<file path="config.mk">
export PLATFORM = asap7
export DESIGN_NAME = cisr_decoder
export DESIGN_NICKNAME = d
export VERILOG_FILES = /design/src/rtl/cisr_decoder.sv
export SDC_FILE = /design/constraint.sdc
export NUM_CORES = 1
export LEC_CHECK = 0
export BUFFER_PORTS_ARGS = -buffer_cell BUFx2_ASAP7_75t_R
export CORE_MARGIN = 0.5
export CORE_UTILIZATION = 50
export CORNER = BC
export CTS_BUF_LIST = BUFx4_ASAP7_75t_R BUFx8_ASAP7_75t_R
export CTS_CLUSTER_DIAMETER = 40
export CTS_CLUSTER_SIZE = 16
export DETAILED_ROUTE_END_ITERATION = 10
export PLACE_DENSITY = 0.71
export SLEW_MARGIN = 20
export SYNTH_ARGS = -nofsm -noshare
export SYNTH_HDL_FRONTEND = slang
export SYNTH_SLANG_ARGS = --single-unit
</file>
<file path="constraint.sdc">
# times in ps, capacitances in fF
create_clock -name clk -period 840 [get_ports clk]
set_input_delay 168 -clock clk [delete_from_list [all_inputs] [get_ports clk]]
set_output_delay 168 -clock clk [all_outputs]
set_load 0.5 [all_outputs]
</file>
<file path="src/rtl/cisr_decoder.sv">
// Row-ID decoder for a 4-lane CISR sparse matrix-vector datapath.
// Tracks per-lane remaining row length and hands out ascending global row IDs.
module cisr_decoder (
  input  logic       clk,
  input  logic       reset,
  input  logic [4:0] rowLength1,
  input  logic [4:0] rowLength2,
  input  logic [4:0] rowLength3,
  input  logic [4:0] rowLength4,
  output logic [4:0] rowID1,
  output logic [4:0] rowID2,
  output logic [4:0] rowID3,
  output logic [4:0] rowID4
);

  logic [4:0] r_rowID [4];
  logic [4:0] r_rem [4];
  logic [4:0] r_nextRow;

  logic [4:0] w_len [4];
  logic [3:0] w_need;
  logic [4:0] w_offset [4];
  logic [4:0] w_needCount;

  assign w_len[0] = rowLength1;
  assign w_len[1] = rowLength2;
  assign w_len[2] = rowLength3;
  assign w_len[3] = rowLength4;

  // Running count of needing lanes gives each lane its offset; lower lanes win lower IDs.
  always_comb begin
    w_needCount = '0;
    for (int i = 0; i < 4; i++) begin
      w_need[i]   = (r_rem[i] <= 5'd1);
      w_offset[i] = w_needCount;
      w_needCount = w_needCount + {4'd0, w_need[i]};
    end
  end

  always_ff @(posedge clk or negedge reset) begin
    if (!reset) begin
      for (int i = 0; i < 4; i++) begin
        r_rowID[i] <= '0;
        r_rem[i]   <= '0;
      end
      r_nextRow <= '0;
    end else begin
      for (int i = 0; i < 4; i++) begin
        if (w_need[i]) begin
          r_rowID[i] <= r_nextRow + w_offset[i];
          r_rem[i]   <= w_len[i];
        end else begin
          r_rem[i]   <= r_rem[i] - 5'd1;
        end
      end
      r_nextRow <= r_nextRow + w_needCount;
    end
  end

  assign rowID1 = r_rowID[0];
  assign rowID2 = r_rowID[1];
  assign rowID3 = r_rowID[2];
  assign rowID4 = r_rowID[3];

endmodule

</file>
# After elaboration in Yosys (flattened, before gate mapping)

Cells that the tools add are included.

Add/subtract/negate cells: 11
Multipliers: 0
Div/mod/pow operators: 0
Order comparisons: 4
Eq/ne operators: 0
Shifts and indexed selects: 0
Muxes and demuxes: 4
Bitwise gates (word level): 0
Reduce and logical (&&, ||, !) cells: 0

Operators with widths:

| cell                                                            | number |
|---|---|
| less-or-equal comparator 5 x 1 -> 1 bit (second input constant) | 4 |
| 2-to-1 mux 5 bit                                                | 4 |
| subtractor 5 x 1 -> 5 bit (second input constant)               | 4 |
| adder 5 x 1 -> 5 bit                                            | 1 |
| adder 5 x 2 -> 5 bit                                            | 1 |
| adder 5 x 3 -> 5 bit                                            | 1 |
| adder 5 x 4 -> 5 bit                                            | 1 |
| adder 3 x 1 -> 4 bit                                            | 1 |
| adder 2 x 1 -> 3 bit                                            | 1 |
| adder 1 x 1 -> 2 bit                                            | 1 |

Register bits: 45
Bits in latches: 0
Bits in writable memories: 0
ROM bits: 0
Bits of input ports: 22
Output and inout port bits: 20
Logic and storage cells: 28
Memories: 0

# Longest topological paths before layout

Gate-level depths: netlist of the first run.

Depth in word-level cells: 5
Depth in mapped cells: 10
Depth with buffers taken out: 8

# Worst setup path before layout of the first run

Ideal clock, no wire load.

Path kind: register -> register
Start: register r_rem[18] (netlist bit)
End: register r_nextRow[4]
Library setup time: 14.7 ps
Arrival: 314.7 ps
Setup slack: 510.7 ps
Cell stages (with the launch flop): 9
Path buffers: 2
Period minus slack after synthesis: 329.3 ps
Path through: DFFASRHQNx1 AND4x2 BUFx6f BUFx6f FAx1 FAx1 FAx1 OR3x1 XOR2x2

Word-level cells in the longest chain between the ends: 5

Ends and longest elaborated chain:

| what                                    | RTL line | text |
|---|---|---|
| start: declaration                      | 17       | `logic [4:0] r_rem [4];` |
| start signal: indexed assignment        | 51       | `r_rem[i] <= w_len[i];` |
| start signal: indexed assignment        | 53       | `r_rem[i] <= r_rem[i] - 5'd1;` |
| less-or-equal comparator 5 x 1 -> 1 bit | 34       | `w_need[i] = (r_rem[i] <= 5'd1);` |
| named net w_need[0]                     | 21       | `logic [3:0] w_need;` |
| adder 1 x 1 -> 2 bit                    | 36       | `w_needCount = w_needCount + {4'd0, w_need[i]};` |
| adder 2 x 1 -> 3 bit                    | 36       |  |
| adder 3 x 1 -> 4 bit                    | 36       |  |
| adder 5 x 4 -> 5 bit                    | 56       | `r_nextRow <= r_nextRow + w_needCount;` |
| end signal: assignment                  | 56       |  |
| end: declaration                        | 18       | `logic [4:0] r_nextRow;` |

The timed path passes the listed nets, and every way through them passes these cells.
A chain may end at the register's enable or synchronous reset.

# Final worst setup path of the first run

Start: register r_rem[18] (netlist bit)
End: register r_nextRow[4]

Word-level cells in the longest chain between the ends: 5

Ends and longest elaborated chain:

| what                                    | RTL line |
|---|---|
| less-or-equal comparator 5 x 1 -> 1 bit | 34 |
| adder 1 x 1 -> 2 bit                    | 36 |
| adder 2 x 1 -> 3 bit                    | 36 |
| adder 3 x 1 -> 4 bit                    | 36 |
| adder 5 x 4 -> 5 bit                    | 56 |

Every way passes these cells.

==> results.py, run 1 <==
metrics = {
    "worst_setup_path": {
        "crit_top_cell": "FAx1",
        "worstReg2RegEnd": "r_nextRow[4]",
        "crit_path_start_kind": "flop",
        "arrival_ps": 394,
        "slowest_stage": "FAx1",
        "worstPathRequired_ps": 869,
        "crit_path_end_kind": "flop",
        "rrSetupSlack_ps": 475,
        "critical_path_buf_inv_count": 0,
        "worstPathCellList": "AND4x2 > FAx1 > FAx1 > FAx1 > OR3x1 > XOR2x2",
        "worstRegToRegCells": 6,
        "critPathTopFamily": "adder cells",
        "r2r_start": "r_rem[18]",
        "path_class": "flop to flop",
        "crit_fanout": 23,
        "slowest_delay_ps": 87,
    },
    "timing": {
        "report.final.slew_viol_count": 0,
        "fin_ws_ps": 475,
        "hold_viol": 0,
        "finalCritPeriodShare_pct": 43.5,
        "fin_tns_setup_ps": 0,
        "fin_hold_ws_ps": 38.2,
        "tightest_slew_ps": 153,
        "fmax_mhz": 2740,
        "rsz0062_at_grt": "no",
        "relSlewSlack_pct": 52.2,
        "setup_viol": 0,
        "period_minus_slack_ps": 365,
        "clock_skew_ps": 3.10,
    },
    "route": {
        "vias_per_cell": 5.83,
        "vias": 2281,
        "drt_iter0_drc": 30,
        "postRouteWirelength_um": 535,
        "wl_per_cell_um": 1.37,
        "final_antenna_net_count": 0,
        "drtPass1Iterations": 3,
        "drc": 0,
    },
    "floorplanning": {
        "ios": 42,
        "coreArea_um2": 70.1,
        "row_count": 31,
        "initial_core_util_pct": 50.9,
        "die_width_um": 9.45,
        "fp.dieH_um": 9.45,
        "dieArea_um2": 89.2,
    },
    "synthesis": {
        "synth_comb_area_leader": "simple AND/OR/NAND/NOR gates",
        "synth_area_um2": 35.7,
        "synth_compound_area_share_pct": 16.3,
        "yosys.area.top_type": "DFFASRHQNx1",
        "ys_ff_latch": 45,
        "avgSynthCellArea_um2": 0.144,
        "yosys.area_share.xor_xnor_pct": 6.83,
        "synthCells": 247,
        "synth_top_cells_by_area": "DFFASRHQNx1 48%, AO21x1 6.9%, INVx1 4.7%, OA21x2 4.6%, AND2x2 4.2%",
        "synth_top_area_share_pct": 47.8,
        "yosysUniqueCellTypes": 27,
        "ys.warnings.count": 1,
        "yosysSeqAreaShare_pct": 47.8,
        "synthAdderAreaFrac_pct": 2.86,
        "synth_simple_gate_area_share_pct": 18.1,
    },
    "grt": {
        "grt_overflow_total": 0,
        "grt_pass1_vias": 2136,
        "grt_util_all_layers_pct": 7.92,
        "grt_max_degree": 46,
        "grt_pass1_wl_um": 912,
    },
    "clock_network": {
        "root_buffer": "BUFx4",
        "clkLatencyLatePin_ps": 43,
        "cts.sinks": 45,
        "clk_path_buf_depth": 2,
        "path_clk_slew_ps": 20,
        "cts_tree": "built",
        "htreeDepth": 2,
        "cts.repair.resized": 0,
        "cts_buffers": 5,
        "cts_setup_buffers": 0,
        "cts_hold_buf": 0,
    },
    "cells_and_area": {
        "antenna_cells": 0,
        "final-instance-count-excl-fill": 391,
        "fin_nets": 355,
        "syn_to_final_growth_pct": 17.7,
        "drive_gt1_share_pct": 31.3,
        "design_area_um2": 42.0,
        "final_core_util_pct": 59.9,
    },
    "outcome": {
        "status": "completed",
    },
    "place": {
        "dp_hpwl_um": 400,
        "postPlaceCellArea_um2": 41.2,
        "finalWeightedCongestion": 0.496,
        "dp_cells": 383,
        "portBuffers": 41,
        "dp_slack_ps": 480,
    },
    "hold_path": {
        "hold_end": "rowID2[2]",
        "hold_class": "flop to flop",
        "hp-start": "rowID2[2]",
        "hold_depth": 1,
    },
    "pwr": {
        "power.density_nw_per_um2": 10800,
        "power_mw": 0.455,
        "power.leakage_nw": 20.1,
        "ir_drop_mv": 1.80,
    },
    "flow_run": {
        "drv_cap": 0,
    },
}
## logic make-up (layout without fill, tap and decap cells)
group                    after synthesis  in the layout
AND/OR/NAND/NOR                       72             72
AO/OA/AOI/OAI                         59             59
buffers and inverters                 50             88
flip-flops                            45             45
XOR/XNOR                              15             15
adder cells (fa/ha/maj)                5              5
other                                  1             45
## area by class of cell
cell class / instances / area (µm²)
tap: 62 / 1.81
clock buffer: 5 / 0.510
timing repair buffer: 41 / 2.99
tie: 45 / 1.97
inverter: 39 / 1.72
sequential: 45 / 17.1
multi-input combinational: 151 / 15.7
fill: 419 / 28.1
clock inverter: 3 / 0.204
## Yosys cell counts
cell / number
OAI21x1: 7
BUFx2: 4
BUFx4f: 3
FAx1: 5
OA21x2: 16
TIEHIx1: 1
AOI21x1: 5
AND4x1: 4
DFFASRHQNx1: 45
BUFx3: 1
BUFx5: 1
INVx2: 1
OR3x1: 5
BUFx6f: 2
NOR2x1: 17
AO21x2: 2
NAND2x1: 14
AND2x2: 17
INVx1: 38
AND3x1: 11
OR2x2: 1
AO21x1: 28
XNOR2x2: 6
XNOR2x1: 2
OA211x2: 1
XOR2x2: 7
AND4x2: 3
## placed cells by master (no fill, tap or decap), drive strengths merged
cell type | Yosys | routed
OA21 | 16 | 16
AO21 | 30 | 30
OA211 | 1 | 1
AND4 | 7 | 7
OAI21 | 7 | 7
DFFASRHQN | 45 | 45
FA | 5 | 5
INV | 39 | 42
OR2 | 1 | 1
AND3 | 11 | 11
NOR2 | 17 | 17
XNOR2 | 8 | 8
TIEHI | 1 | 45
AND2 | 17 | 17
OR3 | 5 | 5
BUF | 11 | 46
AOI21 | 5 | 5
XOR2 | 7 | 7
NAND2 | 14 | 14
## power by group
part / switching, mW / total (mW) / internal [mW]
Combinational: 0.0891 / 0.215 / 0.126
Clock: 0.0262 / 0.0422 / 0.0160
Sequential: 0.0550 / 0.198 / 0.143
Total: 0.170 / 0.455 / 0.285
## registers in the layout, indices dropped and copies added (netlist names)
register / flops
r_rem: 20
r_nextRow: 5
rowID1: 5
rowID2: 5
rowID3: 5
rowID4: 5
## per-layer routing
layer,track usage (%),up-vias,wire length [µm]
M5,2.51,0,18
M3,16.0,105,271
M2,18.1,1263,208
M6,0,0,0
M7,0,-,0
M1,-,883,-
M4,2.32,30,37
## worst max-delay path by stage
stage          cells past startpoint            to      start
2_1_floorplan                      8  r_nextRow[4]  r_rem[18]
3_3_place_gp                       6  r_nextRow[4]  r_rem[18]
6_report                           6  r_nextRow[4]  r_rem[18]
4_1_cts                            6  r_nextRow[4]  r_rem[18]
5_1_grt                            6  r_nextRow[4]  r_rem[18]
3_5_place_dp                       6  r_nextRow[4]  r_rem[18]
(Power assumes the default switching activity.)
==> run 2, diff against run 1 <==
- PLACE_DENSITY: 0.71 -> 0.74
- clock period: 840 -> 320 ps (I/O delays scaled with it)
==> run 2 against run 1 <==
Via count down 1.1%. Final area increased by 0.87%. Sequential power rose to 2.6 times the previous value. Combinational power rose to 2.6 times the previous value. Global-route usage barely moved.
==> results.py, run 2 (same netlist as run 1, synthesis figures left out) <==
metrics = {
    "cells_and_area": {
        "fillers": 391,
        "largest_register_ffs": 20,
        "layout_common_cells": "45 x DFFASRHQNx1, 45 x TIEHIx1, 41 x BUFx2, 38 x INVx1, 28 x AO21x1",
        "antenna_cells": 0,
        "fin_nets": 358,
        "drive_gt1_share_pct": 31.9,
        "syn_to_final_growth_pct": 18.7,
        "final_core_util_pct": 60.4,
        "top_register": "r_rem",
        "design_area_um2": 42.3,
    },
    "place": {
        "dp_slack_ps": 20.5,
        "finalWeightedCongestion": 0.533,
        "portBuffers": 41,
        "dp_hpwl_um": 391,
        "postPlaceCellArea_um2": 41.5,
    },
    "route": {
        "vias_per_cell": 5.72,
        "drt_iter0_drc": 69,
        "vias": 2255,
        "final_antenna_net_count": 0,
        "drc": 0,
        "drtPass1Iterations": 2,
        "wl_per_cell_um": 1.34,
        "postRouteWirelength_um": 528,
    },
    "timing": {
        "finalCritPeriodShare_pct": 94.4,
        "fmax_mhz": 3310,
        "clock_skew_ps": 2.74,
        "setup_viol": 0,
        "relSlewSlack_pct": 53.0,
        "rsz0062_at_grt": "no",
        "hold_viol": 0,
        "tightest_slew_ps": 150,
        "fin_tns_setup_ps": 0,
        "period_minus_slack_ps": 302,
        "report.final.slew_viol_count": 0,
        "fin_ws_ps": 18.0,
    },
    "grt": {
        "grt_util_all_layers_pct": 7.90,
        "grt_max_degree": 46,
        "grt_overflow_total": 0,
        "grt_pass1_wl_um": 902,
        "grt_pass1_vias": 2096,
    },
    "worst_setup_path": {
        "startpoint": "r_rem[11]",
        "crit_path_start_kind": "flop",
        "rrSetupSlack_ps": 18,
        "crit_fanout": 7,
        "critPathTopFamily": "adder cells",
        "worstPathCellList": "AND4x2 > FAx1 > FAx1 > FAx1 > OR3x1 > XOR2x2",
        "slowest_delay_ps": 65,
        "critical_path_buf_inv_count": 0,
        "path_class": "flop to flop",
        "slowest_stage": "FAx1",
        "worstReg2RegEnd": "r_nextRow[4]",
        "arrival_ps": 331,
        "crit_top_cell": "FAx1",
        "worstPathRequired_ps": 349,
        "r2r_start": "r_rem[11]",
        "worstRegToRegCells": 6,
        "crit_path_end_kind": "flop",
    },
    "clock_network": {
        "clkLatencyLatePin_ps": 42,
        "cts.sinks": 45,
        "cts_buffers": 5,
        "path_clk_slew_ps": 19,
        "root_buffer": "BUFx4",
        "cts_hold_buf": 0,
        "cts_setup_buffers": 0,
        "cts_tree": "built",
        "htreeDepth": 2,
        "cts.repair.resized": 0,
        "clk_path_buf_depth": 2,
    },
    "outcome": {
        "status": "completed",
    },
    "floorplanning": {
        "dieArea_um2": 89.2,
        "row_count": 31,
        "die_width_um": 9.45,
        "fp.dieH_um": 9.45,
        "initial_core_util_pct": 50.9,
        "coreArea_um2": 70.1,
        "ios": 42,
    },
    "pwr": {
        "power_mw": 1.21,
        "power.leakage_nw": 20.5,
        "power.density_nw_per_um2": 28500,
        "ir_drop_mv": 5.16,
    },
    "hold_path": {
        "hold_class": "input pin to flop",
        "hp-start": "rowLength4[1]",
        "hold_depth": 2,
        "hold_end": "r_rem[1]",
    },
    "flow_run": {
        "drv_cap": 0,
    },
}
## run 2: layer usage
metal,part of all wire [%],wire length [µm],GRT usage [%]
M5,3.0,16,2.27
M3,50,262,14.8
M2,39,205,19.3
M6,0,0,0
M7,0,0,0
M4,8.1,43,2.60
## run 2: worst register-to-register path, stage by stage (launching register included)
cell	delay (ps)
DFFASRHQNx1	60
AND4x2	36
FAx1	66
FAx1	40
FAx1	31
OR3x1	31
XOR2x2	26
## run 2: how the worst max path moves through the flow
stage / end / slack, ps / cells past startpoint
finish: r_nextRow[4] / 18 / 6
detailed placement: r_nextRow[4] / 21 / 6
floorplan: r_nextRow[4] / 2 / 8
global placement: r_nextRow[4] / 28 / 6
global route: r_nextRow[4] / 10 / 6
CTS: r_nextRow[4] / 18 / 6
## run 2: cell type report
cell class | instances | area (µm²) | share of cell area (%)
Multi-Input combinational cell | 151 | 15.7 | 37.1
Tie cell | 45 | 1.97 | 4.65
Inverter | 39 | 1.72 | 4.06
Clock buffer | 8 | 0.816 | 1.93
Tap cell | 62 | 1.81 | 4.27
Sequential cell | 45 | 17.1 | 40.3
Timing Repair Buffer | 44 | 3.25 | 7.68
## run 2: where the power goes
group,internal [mW],leakage [nW],switching [mW]
Combinational,0.334,14.6,0.230
Sequential,0.375,5.30,0.146
Clock,0.0596,0.609,0.0624
Total,0.769,20.5,0.438
## run 2: per-stage QoR
stage	cells	hold WS, ps
floorplan	291	36.9
global placement	386	38.3
detailed placement	386	38.3
CTS	394	32.5
global route	394	31.4
finish	394	32.4
==> run 3, diff against run 2 <==
- CORE_ASPECT_RATIO: unset -> 1.4
- RECOVER_POWER: unset -> 50
==> run 3 against run 2 <==
Clock skew decreased by 0.29 ps. Flip-flop and latch count unchanged. Die area grew 0.26%. Worst hold slack got worse by 0.14 ps. Sequential power about the same. Largest power group unchanged. Highest routed layer unchanged. Register-to-register slack better by 3 ps. Critical endpoint unchanged. Total power up 0.40%. Worst setup slack gained 2.7 ps. Maximum frequency is 0.90% higher. Count of clock-buffer cells in the layout down 1. Core utilization rose by 1.5 points. Final cell count increased by 2.3%.
==> results.py, run 3 (same netlist as run 1, synthesis figures left out) <==
metrics = {
    "outcome": {
        "status": "completed",
    },
    "worst_setup_path": {
        "worstRegToRegCells": 6,
        "crit_path_end_kind": "flop",
        "worstPathRequired_ps": 349,
        "crit_path_start_kind": "flop",
        "crit_fanout": 6,
        "arrival_ps": 328,
        "path_class": "flop to flop",
    },
    "flow_run": {
        "drv_cap": 0,
    },
    "grt": {
        "grt_pass1_wl_um": 936,
        "grt_overflow_total": 0,
        "grt_util_all_layers_pct": 8.09,
        "grt_max_degree": 46,
        "grt_pass1_vias": 2286,
    },
    "clock_network": {
        "root_buffer": "BUFx4",
        "cts.sinks": 45,
        "cts_tree": "built",
        "path_clk_slew_ps": 18,
        "cts.repair.resized": 0,
        "clkLatencyLatePin_ps": 42,
        "cts_buffers": 5,
        "cts_hold_buf": 0,
        "clk_path_buf_depth": 2,
        "htreeDepth": 2,
        "cts_setup_buffers": 0,
    },
    "route": {
        "drtPass1Iterations": 2,
        "vias": 2278,
        "wl_m3_um": 300,
        "wl_per_cell_um": 1.36,
        "vias_per_cell": 5.65,
        "drc": 0,
        "drt_iter0_drc": 45,
        "postRouteWirelength_um": 550,
        "m4RoutedLength_um": 28,
        "wl_m2_um": 202,
        "final_antenna_net_count": 0,
    },
    "timing": {
        "fmax_mhz": 3340,
        "finalCritPeriodShare_pct": 93.5,
        "relSlewSlack_pct": 53.6,
        "clock_skew_ps": 2.45,
        "rsz0062_at_grt": "no",
        "tightest_slew_ps": 148,
        "period_minus_slack_ps": 299,
        "hold_viol": 0,
        "fin_tns_setup_ps": 0,
        "setup_viol": 0,
        "report.final.slew_viol_count": 0,
    },
    "pwr": {
        "clkPwrFrac_pct": 10.1,
        "switching_share_pct": 36.6,
        "p_comb_share_pct": 46.9,
        "power_switching_mw": 0.444,
        "power.internal_mw": 0.768,
        "seqPwrFrac_pct": 43.0,
        "power.density_nw_per_um2": 28500,
        "power.leakage_nw": 20.5,
        "ir_drop_mv": 4.50,
    },
    "cells_and_area": {
        "drive_gt1_share_pct": 31.7,
        "top_register": "r_rem",
        "largest_register_ffs": 20,
        "final-instance-count-excl-fill": 403,
        "antenna_cells": 0,
        "fin_nets": 358,
        "syn_to_final_growth_pct": 19.4,
        "layout_common_cells": "45 x DFFASRHQNx1, 45 x TIEHIx1, 42 x BUFx2, 38 x INVx1, 28 x AO21x1",
    },
    "floorplanning": {
        "ios": 42,
        "die_width_um": 8.14,
        "row_count": 36,
        "dieArea_um2": 89.4,
        "fp.dieH_um": 11.0,
        "initial_core_util_pct": 51.9,
        "coreArea_um2": 68.8,
    },
    "place": {
        "dp_hpwl_um": 422,
        "dp_cells": 396,
        "finalWeightedCongestion": 0.547,
        "portBuffers": 41,
    },
    "hold_path": {
        "hold_depth": 2,
        "hold_class": "input pin to flop",
    },
}
[run 3: cell types whose count changed in the layout (fill, tap and decap cells not counted)]
| cell | delta |
|---|---|
| BUFx4 | -2 |
| BUFx3 | -1 |
| BUFx2 | +1 |
| BUFx8 | +1 |
[run 3: final timing paths]
| check | startpoint | slack, ps | end |
|---|---|---|---|
| worst max-delay path | r_rem[18] | 21 | r_nextRow[4] |
| worst min-delay path | rowLength1[4] | 32 | r_rem[19] |
| worst max register to register | r_rem[18] | 21 | r_nextRow[4] |
| worst min register to register | rowID4[3] | 38 | rowID4[3] |
| max in group asynchronous | reset | 244 | r_rem[0] |
| min in group asynchronous | reset | 46 | rowID3[0] |
[run 3: cell type report]
cell class	instances	area (µm²)
timing repair buffer	44	3.24
tie	45	1.97
sequential	45	17.1
clock buffer	7	0.787
tap	72	2.10
inverter	39	1.72
fill	418	26.2
multi-input combinational	151	15.7
[run 3: power by group through the flow]
stage / sequential (mW) / combinational [mW] / clock (mW)
after detailed placement: 0.527 / 0.568 / 0
after global routing: 0.529 / 0.596 / 0.130
final: 0.521 / 0.568 / 0.122
after global placement: 0.523 / 0.563 / 0
after floorplan: 0.476 / 0.539 / 0
after CTS: 0.520 / 0.571 / 0.124
[run 3: per-stage QoR]
step / power (mW) / util (%) / hold WS (ps) / cell area [µm²] / setup WS [ps]
2_1_floorplan: 1.01 / - / 36.9 / 37.6 / 2.48
3_3_place_gp: 1.09 / 60.8 / 37.9 / 41.8 / 28.4
3_5_place_dp: 1.10 / 60.8 / 38.3 / 41.8 / 24.0
4_1_cts: 1.22 / 61.9 / 32.2 / 42.6 / 21.6
5_1_grt: 1.25 / 61.9 / 30.6 / 42.6 / 13.4
6_report: 1.21 / 61.9 / 32.3 / 42.6 / 20.7
[run 3: worst max-delay path: stages (launching register included)]
cell and delay [ps]:
DFFASRHQNx1 58, AND4x2 37, FAx1 64, FAx1 39
FAx1 30, OR3x1 31, XOR2x2 26
[run 3: layer usage]
metal | GRT usage (%) | vias to the layer above | share of wire, %
M1 | - | 889 | -
M2 | 16.3 | 1265 | 37
M3 | 18.0 | 93 | 55
M4 | 2.12 | 31 | 5.1
M5 | 3.01 | 0 | 3.5
M6 | 0 | 0 | 0
M7 | 0 | - | 0
